[src/rtl/uart_tx_arbiter.sv]
// Four-requester round-robin arbiter feeding one UART transmitter.
// With LOCK_EN set, a grant is held across a multi-byte packet until its last
// byte. A bounded HOLD timeout releases a lock whose owner stops sending.
module uart_tx_arbiter #(
    parameter int unsigned HOLD_TIMEOUT = 1000000,
    parameter int unsigned LOCK_EN      = 1
) (
    input  logic        i_SysClock,
    input  logic        i_ResetN,
    input  logic [3:0]  i_ReqValid,
    input  logic [31:0] i_ReqData,
    input  logic [3:0]  i_ReqLast,
    output logic [3:0]  o_ReqReady,
    output logic        o_TxValid,
    output logic [7:0]  o_TxByte,
    input  logic        i_TxDone,
    output logic [1:0]  o_GrantId,
    output logic        o_Busy,
    output logic        o_Timeout
);

    localparam int unsigned N_REQ  = 4;
    localparam int unsigned ID_W   = 2;
    localparam int unsigned BYTE_W = 8;
    localparam int unsigned CNT_W  = (HOLD_TIMEOUT > 1) ? $clog2(HOLD_TIMEOUT) : 1;
    localparam logic [CNT_W-1:0] CNT_LAST = CNT_W'(HOLD_TIMEOUT - 1);

    typedef enum logic [1:0] {
        ST_IDLE   = 2'd0,
        ST_LAUNCH = 2'd1,
        ST_WAIT   = 2'd2,
        ST_HOLD   = 2'd3
    } state_e;

    state_e             state_q, state_d;
    logic               tx_valid_q, tx_valid_d;
    logic [BYTE_W-1:0]  tx_byte_q, tx_byte_d;
    logic               last_q, last_d;
    logic [ID_W-1:0]    grant_q, grant_d;
    logic [CNT_W-1:0]   cnt_q, cnt_d;
    logic               timeout_q, timeout_d;
    logic [N_REQ-1:0]   ready_c;

    logic               rr_found;
    logic [ID_W-1:0]    rr_win;

    // Round-robin search starting one past the last grant and wrapping to it.
    always_comb begin
        logic [ID_W-1:0] cand;
        cand     = '0;
        rr_found = 1'b0;
        rr_win   = grant_q;
        for (int unsigned i = 1; i <= N_REQ; i++) begin
            cand = ID_W'(grant_q + ID_W'(i));
            if (!rr_found && i_ReqValid[cand]) begin
                rr_found = 1'b1;
                rr_win   = cand;
            end
        end
    end

    // Next-state, accept strobe and launch-register updates.
    always_comb begin
        state_d    = state_q;
        tx_valid_d = tx_valid_q;
        tx_byte_d  = tx_byte_q;
        last_d     = last_q;
        grant_d    = grant_q;
        cnt_d      = cnt_q;
        timeout_d  = 1'b0;
        ready_c    = '0;

        case (state_q)
            ST_IDLE: begin
                // Ready is gated by reset so nothing is accepted while held in reset.
                if (i_ResetN && i_TxDone && rr_found) begin
                    ready_c[rr_win] = 1'b1;
                    tx_byte_d       = i_ReqData[{rr_win, 3'b000} +: BYTE_W];
                    last_d          = i_ReqLast[rr_win];
                    grant_d         = rr_win;
                    tx_valid_d      = 1'b1;
                    state_d         = ST_LAUNCH;
                end
            end
            ST_LAUNCH: begin
                // Transmitter has taken the byte once it reports not idle.
                if (!i_TxDone) begin
                    tx_valid_d = 1'b0;
                    state_d    = ST_WAIT;
                end
            end
            ST_WAIT: begin
                if (i_TxDone) begin
                    if ((LOCK_EN != 0) && !last_q) begin
                        state_d = ST_HOLD;
                        cnt_d   = '0;
                    end else begin
                        state_d = ST_IDLE;
                    end
                end
            end
            ST_HOLD: begin
                // Acceptance outranks expiry in the same cycle.
                if (i_ReqValid[grant_q]) begin
                    ready_c[grant_q] = 1'b1;
                    tx_byte_d        = i_ReqData[{grant_q, 3'b000} +: BYTE_W];
                    last_d           = i_ReqLast[grant_q];
                    tx_valid_d       = 1'b1;
                    state_d          = ST_LAUNCH;
                end else if (cnt_q == CNT_LAST) begin
                    timeout_d = 1'b1;
                    state_d   = ST_IDLE;
                end else begin
                    cnt_d = cnt_q + CNT_W'(1);
                end
            end
            default: begin
                state_d = ST_IDLE;
            end
        endcase
    end

    // State and output registers; reset aborts any transfer in flight.
    always_ff @(posedge i_SysClock or negedge i_ResetN) begin
        if (!i_ResetN) begin
            state_q    <= ST_IDLE;
            tx_valid_q <= 1'b0;
            tx_byte_q  <= '0;
            last_q     <= 1'b0;
            grant_q    <= ID_W'(N_REQ - 1);
            cnt_q      <= '0;
            timeout_q  <= 1'b0;
        end else begin
            state_q    <= state_d;
            tx_valid_q <= tx_valid_d;
            tx_byte_q  <= tx_byte_d;
            last_q     <= last_d;
            grant_q    <= grant_d;
            cnt_q      <= cnt_d;
            timeout_q  <= timeout_d;
        end
    end

    assign o_ReqReady = ready_c;
    assign o_TxValid  = tx_valid_q;
    assign o_TxByte   = tx_byte_q;
    assign o_GrantId  = grant_q;
    assign o_Busy     = (state_q != ST_IDLE);
    assign o_Timeout  = timeout_q;

endmodule
[config.mk]
export PLATFORM = asap7
export DESIGN_NAME = uart_tx_arbiter
export DESIGN_NICKNAME = d
export VERILOG_FILES = /design/src/rtl/uart_tx_arbiter.sv
export SDC_FILE = /design/constraint.sdc
export NUM_CORES = 1
export LEC_CHECK = 0
export ABC_CLOCK_PERIOD_IN_PS = 460
export BUFFER_PORTS_ARGS = -buffer_cell BUFx2_ASAP7_75t_R
export CELL_PAD_IN_SITES_DETAIL_PLACEMENT = 0
export CELL_PAD_IN_SITES_GLOBAL_PLACEMENT = 2
export CORE_ASPECT_RATIO = 0.5
export CORE_MARGIN = 1.2
export CORE_UTILIZATION = 39
export CORNER = BC
export DETAILED_ROUTE_END_ITERATION = 10
export PLACE_DENSITY = 0.95
export REMOVE_ABC_BUFFERS = 1
export SYNTH_ARGS = -nofsm -noshare
export SYNTH_HDL_FRONTEND = slang
export SYNTH_SLANG_ARGS = --single-unit
[constraint.sdc]
# times in ps, capacitances in fF
create_clock -name i_SysClock -period 460 [get_ports i_SysClock]
set_input_delay 92 -clock i_SysClock [delete_from_list [all_inputs] [get_ports i_SysClock]]
set_output_delay 92 -clock i_SysClock [all_outputs]
set_load 5 [all_outputs]
==> results.sh, run 1 <==
export IMPL_drv_slew=0
export IMPL_fmax_mhz=2490
export IMPL_critical_path_arrival_ps=309
export IMPL_area_growth_pct=16.9
export IMPL_layout_common_cells="BUFx2, AO21x1, DFFASRHQNx1, TIEHIx1"
export IMPL_async_reset_ff_share_pct=100
export IMPL_ys_flop_type="DFFASRHQNx1"
export IMPL_max_slew_margin_rel_pct=71.1
export IMPL_drive_gt1_share_pct=35.0
export IMPL_worstPathCellList="INVx2 -> AO221x1 -> BUFx3 -> NAND2x1 -> AND2x2 -> AO32x1 -> BUFx2"
export IMPL_clock_path_buffers=2
export IMPL_synth_area_top_cells="DFFASRHQNx1, AO21x1, OA211x2, OR3x1, AND3x1"
export IMPL_start_kind="register"
export IMPL_grt_ovfl_total=0
export IMPL_dieArea_sq_um=162
export IMPL_status="finished, final reports clean"
export IMPL_yosys_area_top_type="DFFASRHQNx1"
export IMPL_critical_path_max_fanout=20
export IMPL_num_nets_final=450
export IMPL_grt_pass1_vias=3326
export IMPL_comb_power_share_pct=60.4
export IMPL_max_vdd_ir_drop_uv=3120
export IMPL_rsz0062_at_grt="false"
export IMPL_critPathRequiredTime_ps=368
export IMPL_period_needed_ps=401
export IMPL_wl_um=1010
export IMPL_crit_type="reg2out"
export IMPL_max_cap_violations=0
export IMPL_post_route_period_util_pct=87.3
export IMPL_final_fill_count=535
export IMPL_clkTransAtPathRegs_ps=18
export IMPL_drc=0
export IMPL_antenna_cells=0
export IMPL_die_y_um=9.63
export IMPL_cp_end_kind="primary output"
export IMPL_die_x_um=16.9
export IMPL_syn_inst=326
export IMPL_start_util_pct=40.4
export IMPL_avgRoutedWirePerCell_um=2.19
export IMPL_utilization_pct=47.3
export IMPL_synth_seq_cells=35
export IMPL_switching_share_pct=44.2
export IMPL_layout_commonest_cell="BUFx2"
export IMPL_cts_tree="built"
export IMPL_grt_total_usage_pct=7.59
export IMPL_boundaryPins=60
export IMPL_drtIter0Drc=73
export IMPL_cellPowerDensity_mw_per_mm2=17200
export IMPL_cts_resized=0
export IMPL_critical_path_max_stage_delay_ps=64
export IMPL_grt_max_degree=36
export IMPL_setup_tns_ps=0
export IMPL_synth_area_sq_um=40.8
export IMPL_hp_class="reg2reg"
export IMPL_antenna_left=0
export IMPL_pwr_share_seq_pct=28.8
export IMPL_yosysTopAreaCellShare_pct=32.5
export IMPL_p_sw_w=0.000363
export IMPL_syn_area_per_cell_sq_um=0.125
export IMPL_drt_first_pass_iters=4
export IMPL_coreArea_sq_um=101
export IMPL_ctsHoldBuffers=0
export IMPL_leakage_nw=24.7
export IMPL_synth_distinct_cells=33
export IMPL_clock_power_share_pct=10.8
export IMPL_cts_buffers=5
export IMPL_clkLatencyLatePin_ps=43
export IMPL_yosysWarnings=1
export IMPL_crit_family="buffers and inverters"
export IMPL_setup_viol=0
export IMPL_vias=3629
export IMPL_clock_root_buffer="BUFx4"
export IMPL_intPower_w=0.000458
export IMPL_ctsHtreeMaxLevel=2
export IMPL_vias_per_cell=7.89
export IMPL_postCtsSetupBuffers=0
export IMPL_clock_sinks=35
export IMPL_gp_congestion=0.568
export IMPL_finClkSkew_ps=2.40
export IMPL_hold_viol_final=0
export IMPL_worst_pin_slew_ps=92.3
export IMPL_crit_slowest_cell="DFFASRHQNx1"
export IMPL_yosysSeqAreaShare_pct=32.5
export IMPL_rows=26
export IMPL_crit_buf_inv=3
export IMPL_grt_pass1_wl_um=1590
export IMPL_dp_final_hpwl_um=724
export IMPL_io_buffers=59
[cells by family after synthesis]
| logic type | after synthesis | synth area share (%) |
|---|---|---|
| simple gates | 120 | 27.5 |
| compound gates | 117 | 31.9 |
| buf+inv | 53 | 7.94 |
| flops | 35 | 32.5 |
| other cells | 1 | 0.107 |
[flip-flops by register name, summed over array words and instances (netlist names)]
name and count:
cnt_q 20, o_TxByte 8, o_GrantId 2, state_q 2, last_q 1, o_Timeout 1, o_TxValid 1
[area by class of cell]
cell class | count | area [sq um] | area share [%]
clock buffers | 6 | 0.744 | 1.56
clock inverters | 2 | 0.175 | 0.367
inverters | 29 | 1.28 | 2.69
multi-input cells | 237 | 24.2 | 50.8
flip-flops and latches | 35 | 13.3 | 27.8
well taps | 52 | 1.52 | 3.18
tie cells | 35 | 1.53 | 3.21
repair buffers | 64 | 4.91 | 10.3
[path summary, 6_finish.rpt]
check | from | cells past startpoint | to | slack (ps)
max | o_GrantId[1] | 7 | o_ReqReady[3] | 59
min | cnt_q[16] | 1 | cnt_q[16] | 42
max reg2reg | o_GrantId[1] | 6 | o_TxByte[0] | 170
min reg2reg | cnt_q[16] | 1 | cnt_q[16] | 42
max in group asynchronous | i_ResetN | 2 | o_GrantId[1] | 342
min in group asynchronous | i_ResetN | 2 | cnt_q[9] | 74
[cell usage after synthesis (all sizes together) (2+ instances only)]
master,instances
AND2,9
OR2,15
INV,29
BUF,24
OAI21,12
AND3,24
OR3,28
OR4,14
OA21,15
AO221,11
NOR2,8
AOI211,2
AND4,5
DFFASRHQN,35
AO32,3
OA211,27
OR5,4
NOR3,3
AOI21,5
NAND2,9
AO21,37
[per-stage QoR]
step | instance area, sq um | worst slack, ps | hold WS, ps | total power [W] | cells
floorplan | 40.3 | 104 | 39.9 | 0.000636 | 336
global placement | 46.5 | 96.0 | 41.7 | 0.000721 | 451
detailed placement | 46.7 | 92.5 | 42.3 | 0.000733 | 452
CTS | 47.6 | 63.6 | 42.4 | 0.000820 | 460
global route | 47.6 | 52.3 | 43.6 | 0.000850 | 460
finish | 47.6 | 58.6 | 42.1 | 0.000821 | 460
[power groups by stage]
| stage | registers (W) | logic (W) | clock network (W) |
|---|---|---|---|
| 2_1_floorplan | 0.000241 | 0.000395 | 0 |
| 3_3_place_gp | 0.000238 | 0.000483 | 0 |
| 3_5_place_dp | 0.000240 | 0.000493 | 0 |
| 4_1_cts | 0.000236 | 0.000494 | 0.0000896 |
| 5_1_grt | 0.000241 | 0.000516 | 0.0000934 |
| 6_report | 0.000236 | 0.000496 | 0.0000888 |
[layer usage]
layer	wire [um]	global-route usage (%)	vias up
M1	-	-	1337
M2	363	16.5	1965
M3	499	15.5	281
M4	106	2.60	46
M5	38	2.13	0
M6	0	0	0
M7	0	0	-
[worst register-to-register path, delay by kind of cell, from the launching register on]
kind	cells	stage delay [ps]
flops	1	64
buf+inv	1	31
simple gates	3	123
compound gates	2	70
Power figures use the tool's default switching activity.
==> run 2: changes to the inputs <==
- ABC_CLOCK_PERIOD_IN_PS: 460 -> 450
- CORE_UTILIZATION: 39 -> 36
- PLACE_DENSITY: 0.95 -> 0.9
- clock period: 460 -> 450 ps (I/O delays scaled with it)
==> run 2 against run 1 <==
  * Combinational power barely moved
  * Non-clock buffer count did not move
  * Largest power group unchanged
  * Global-route usage fell by 0.28 points
  * Design area did not move
  * Highest routed layer unchanged
  * Register-to-register slack got worse by 31 ps
  * Total power rose by 2.4%
  * Critical endpoint unchanged
  * Worst setup slack got worse by 4.5 ps
==> results.sh, run 2 (synthesized netlist as in run 1, its figures left out) <==
export IMPL_m4_length_um=93
export IMPL_drv_slew=0
export IMPL_grt_pass1_wl_um=1660
export IMPL_grt_total_usage_pct=7.31
export IMPL_layout_cells_non_filler=462
export IMPL_critPathRequiredTime_ps=360
export IMPL_top_register="cnt_q"
export IMPL_start_util_pct=37.4
export IMPL_drtIter0Drc=121
export IMPL_place_area_sq_um=46.7
export IMPL_rsz0062_at_grt="false"
export IMPL_rows=27
export IMPL_grt_pass1_vias=3419
export IMPL_boundaryPins=60
export IMPL_setup_viol=0
export IMPL_largest_reg_flops=20
export IMPL_setup_tns_ps=0
export IMPL_dp_final_hpwl_um=745
export IMPL_clock_sinks=35
export IMPL_num_nets_final=450
export IMPL_vias=3624
export IMPL_utilization_pct=43.7
export IMPL_post_route_period_util_pct=88.0
export IMPL_layout_common_cells="BUFx2, AO21x1, DFFASRHQNx1, TIEHIx1"
export IMPL_clkTransAtPathRegs_ps=18
export IMPL_antenna_left=0
export IMPL_gp_congestion=0.592
export IMPL_critical_path_max_stage_delay_ps=91
export IMPL_coreArea_sq_um=109
export IMPL_multi_input_area_sq_um=24.2
export IMPL_drt_first_pass_iters=4
export IMPL_seq_area_sq_um=13.3
export IMPL_layout_commonest_cell="BUFx2"
export IMPL_hp_class="reg2reg"
export IMPL_ctsHoldBuffers=0
export IMPL_clock_path_buffers=2
export IMPL_critical_path_arrival_ps=306
export IMPL_vias_per_cell=7.84
export IMPL_worst_pin_slew_ps=125
export IMPL_status="finished, final reports clean"
export IMPL_io_buffers=59
export IMPL_worstPathCellList="NAND2x1 -> OA21x2 -> OA21x2 -> NAND2x1 -> AO32x1 -> BUFx2"
export IMPL_avgRoutedWirePerCell_um=2.24
export IMPL_cellPowerDensity_mw_per_mm2=17600
export IMPL_period_needed_ps=396
export IMPL_dieArea_sq_um=173
export IMPL_postCtsSetupBuffers=0
export IMPL_die_x_um=17.4
export IMPL_drt_m2_wl_um=379
export IMPL_cts_resized=0
export IMPL_clkLatencyLatePin_ps=42
export IMPL_wl_um=1040
export IMPL_finClkSkew_ps=2.24
export IMPL_fin_area_sq_um=47.6
export IMPL_max_slew_margin_rel_pct=61.1
export IMPL_fmax_mhz=2530
export IMPL_max_cap_violations=0
export IMPL_crit_slowest_cell="DFFASRHQNx1"
export IMPL_hold_viol_final=0
export IMPL_clock_root_buffer="BUFx4"
export IMPL_antenna_cells=0
export IMPL_max_vdd_ir_drop_uv=3230
export IMPL_grt_max_degree=36
export IMPL_die_y_um=9.93
export IMPL_crit_type="reg2out"
export IMPL_totalPowerFinal_w=0.000841
export IMPL_dp_cells=454
export IMPL_drc=0
export IMPL_area_growth_pct=16.9
export IMPL_leakage_nw=24.6
export IMPL_final_fill_count=563
export IMPL_ctsHtreeMaxLevel=2
export IMPL_cp_end_kind="primary output"
export IMPL_critical_path_max_fanout=22
export IMPL_cts_buffers=5
export IMPL_start_kind="register"
export IMPL_grt_ovfl_total=0
export IMPL_wl_m3_um=518
export IMPL_drive_gt1_share_pct=35.0
export IMPL_cts_tree="built"
-- run 2: critical path: cells and delay by family (launching register included) --
| family | cells | cell delay [ps] |
|---|---|---|
| and+or+nand+nor | 2 | 63 |
| buffers and inverters | 1 | 20 |
| AOI/OAI and AO/OA | 3 | 83 |
| DFF | 1 | 91 |
-- run 2: area by class of cell --
| type | instances | area share, % |
|---|---|---|
| clock buffer | 6 | 1.56 |
| timing repair buffer | 64 | 10.2 |
| tap | 54 | 3.30 |
| sequential | 35 | 27.8 |
| multi-input combinational | 237 | 50.8 |
| clock inverter | 2 | 0.367 |
| inverter | 29 | 2.69 |
| tie | 35 | 3.21 |
-- run 2: metrics by stage --
step,hold WS (ps),setup slack (ps)
final,42.6,54.2
after global routing,44.2,45.9
after CTS,42.5,57.9
after detailed placement,42.3,103
after global placement,41.8,106
after floorplan,39.9,96.2
-- run 2: power breakdown --
group / switching [W] / internal, W / leakage (nW)
clock network: 0.0000462 / 0.0000446 / 0.739
logic: 0.000254 / 0.000243 / 19.8
registers: 0.0000718 / 0.000182 / 4.00
-- run 2: worst paths after layout --
check                              from       endpoint  slack, ps  cells past startpoint
max in group asynchronous      i_ResetN   o_GrantId[0]        333                      2
setup / recovery           o_GrantId[0]  o_ReqReady[3]         54                      6
min in group asynchronous      i_ResetN      cnt_q[17]         71                      2
hold reg to reg               cnt_q[16]      cnt_q[16]         43                      1
hold / removal                cnt_q[16]      cnt_q[16]         43                      1
setup reg to reg               cnt_q[0]      cnt_q[15]        140                      7
-- run 2: layer usage --
| metal | vias to the layer above | part of all wire [%] | global-route usage (%) |
|---|---|---|---|
| M2 | 1968 | 37 | 15.8 |
| M7 | - | 0 | 0 |
| M6 | 0 | 0 | 0 |
| M3 | 268 | 50 | 15.3 |
| M5 | 0 | 4.3 | 2.43 |
| M4 | 51 | 9.0 | 1.86 |
| M1 | 1337 | - | - |
==> run 3: changes to the inputs <==
--- a/constraint.sdc
+++ b/constraint.sdc
@@ -4,2 +4,2 @@
 set_output_delay 90 -clock i_SysClock [all_outputs]
-set_load 5 [all_outputs]
+set_load 0.5 [all_outputs]
==> run 3 against run 2 <==
  * Register-to-register slack better by 2 ps
  * Clock skew up 1.3 ps
  * Global-route usage down 0.11 points
  * Sequential cell count unchanged
  * Largest power group unchanged
  * Cell count unchanged
  * Non-clock buffer count unchanged
  * Critical path type unchanged
  * Critical path depth up 1
  * Total power down 5.0%
  * Critical endpoint unchanged
  * Maximum frequency up 2.1%
  * Combinational power down 6.9%
==> results.sh, run 3 (synthesized netlist as in run 1, its figures left out) <==
export IMPL_drt_first_pass_iters=4
export IMPL_die_x_um=17.4
export IMPL_dieArea_sq_um=173
export IMPL_num_nets_final=450
export IMPL_avgRoutedWirePerCell_um=2.22
export IMPL_cts_tree="built"
export IMPL_clock_root_buffer="BUFx4"
export IMPL_ctsHtreeMaxLevel=2
export IMPL_switching_share_pct=41.8
export IMPL_clkLatencyLatePin_ps=43
export IMPL_ctsHoldBuffers=0
export IMPL_setup_viol=0
export IMPL_start_util_pct=37.4
export IMPL_comb_power_share_pct=57.8
export IMPL_rows=27
export IMPL_die_y_um=9.93
export IMPL_status="finished, final reports clean"
export IMPL_multi_input_area_sq_um=24.2
export IMPL_grt_ovfl_total=0
export IMPL_max_slew_margin_rel_pct=72.0
export IMPL_boundaryPins=60
export IMPL_finClkSkew_ps=3.57
export IMPL_postCtsSetupBuffers=0
export IMPL_grt_pass1_wl_um=1630
export IMPL_grt_max_degree=36
export IMPL_setup_tns_ps=0
export IMPL_max_vdd_ir_drop_uv=2910
export IMPL_intPower_w=0.000465
export IMPL_critical_path_max_fanout=20
export IMPL_start_kind="register"
export IMPL_pre_cts_slack_ps=92.1
export IMPL_clkTransAtPathRegs_ps=20
export IMPL_drv_slew=0
export IMPL_worst_pin_slew_ps=89.5
export IMPL_hp_class="reg2reg"
export IMPL_rsz0062_at_grt="false"
export IMPL_area_growth_pct=16.7
export IMPL_crit_type="reg2out"
export IMPL_io_buffers=59
export IMPL_fin_ws_ps=62.4
export IMPL_top_register="cnt_q"
export IMPL_vias_per_cell=7.85
export IMPL_seq_area_sq_um=13.3
export IMPL_antenna_cells=0
export IMPL_hold_viol_final=0
export IMPL_grt_pass1_vias=3377
export IMPL_cts_buffers=5
export IMPL_grt_total_usage_pct=7.20
export IMPL_coreArea_sq_um=109
export IMPL_layout_common_cells="BUFx2, AO21x1, DFFASRHQNx1, TIEHIx1"
export IMPL_layout_commonest_cell="BUFx2"
export IMPL_clock_power_share_pct=11.4
export IMPL_drc=0
export IMPL_dp_final_hpwl_um=734
export IMPL_wl_um=1030
export IMPL_final_fill_count=564
export IMPL_drive_gt1_share_pct=35.0
export IMPL_critPathRequiredTime_ps=360
export IMPL_p_sw_w=0.000334
export IMPL_critical_path_arrival_ps=298
export IMPL_post_route_period_util_pct=86.1
export IMPL_cellPowerDensity_mw_per_mm2=16800
export IMPL_leakage_nw=24.4
export IMPL_clock_path_buffers=2
export IMPL_vias=3628
export IMPL_antenna_left=0
export IMPL_drtIter0Drc=134
export IMPL_fmax_mhz=2580
export IMPL_clock_sinks=35
export IMPL_cp_end_kind="primary output"
export IMPL_largest_reg_flops=20
export IMPL_pwr_share_seq_pct=30.9
export IMPL_gp_congestion=0.588
export IMPL_cts_resized=0
export IMPL_period_needed_ps=388
export IMPL_max_cap_violations=0
[run 3: cell types whose count changed in the layout (fill, tap and decap cells not counted)]
| cell | previous run | this run |
|---|---|---|
| BUFx6f | 0 | 1 |
| BUFx10 | 1 | 0 |
[run 3: power by group through the flow]
stage | sequential, W | combinational [W] | clock, W
3_3_place_gp | 0.000248 | 0.000454 | 0
3_5_place_dp | 0.000249 | 0.000460 | 0
6_report | 0.000247 | 0.000462 | 0.0000908
4_1_cts | 0.000246 | 0.000460 | 0.0000925
5_1_grt | 0.000250 | 0.000484 | 0.0000965
2_1_floorplan | 0.000246 | 0.000368 | 0
[run 3: per-stage QoR]
stage | util [%] | hold WS, ps | std cells | cell area, sq um | total power, W
after floorplan | - | 39.9 | 336 | 40.3 | 0.000614
after global placement | 42.7 | 41.9 | 453 | 46.5 | 0.000701
after detailed placement | 42.8 | 42.3 | 454 | 46.7 | 0.000709
after CTS | 43.6 | 42.5 | 462 | 47.6 | 0.000799
after global routing | 43.6 | 43.5 | 462 | 47.6 | 0.000831
final | 43.6 | 42.4 | 462 | 47.6 | 0.000799
[run 3: worst paths after layout]
path                                    from       endpoint  slack [ps]  cells after the start
worst min-delay path               cnt_q[16]      cnt_q[16]          42                      1
worst max-delay path            o_GrantId[1]  o_ReqReady[3]          62                      7
min in group asynchronous           i_ResetN       cnt_q[6]          69                      2
worst min register to register     cnt_q[16]      cnt_q[16]          42                      1
max in group asynchronous           i_ResetN   o_GrantId[1]         336                      2
worst max register to register      cnt_q[0]      cnt_q[15]         142                      7
[run 3: routing by layer]
metal	wire length (um)	track usage, %
M6	0	0
M2	365	15.5
M5	56	2.79
M4	106	2.11
M3	498	14.6
M7	0	0
[run 3: area by class of cell]
type / count / area share (%)
multi-input cells: 237 / 50.9
flip-flops and latches: 35 / 27.9
repair buffers: 64 / 10.1
clock buffers: 6 / 1.56
inverters: 29 / 2.70
clock inverters: 2 / 0.368
tie cells: 35 / 3.22
well taps: 54 / 3.31
[run 3: worst max-delay path, stage by stage (launching register included)]
cell and delay (ps):
DFFASRHQNx1 65, INVx2 31, AO221x1 23, BUFx3 26, NAND2x1 41, AND2x2 30
AO32x1 22, BUFx2 14
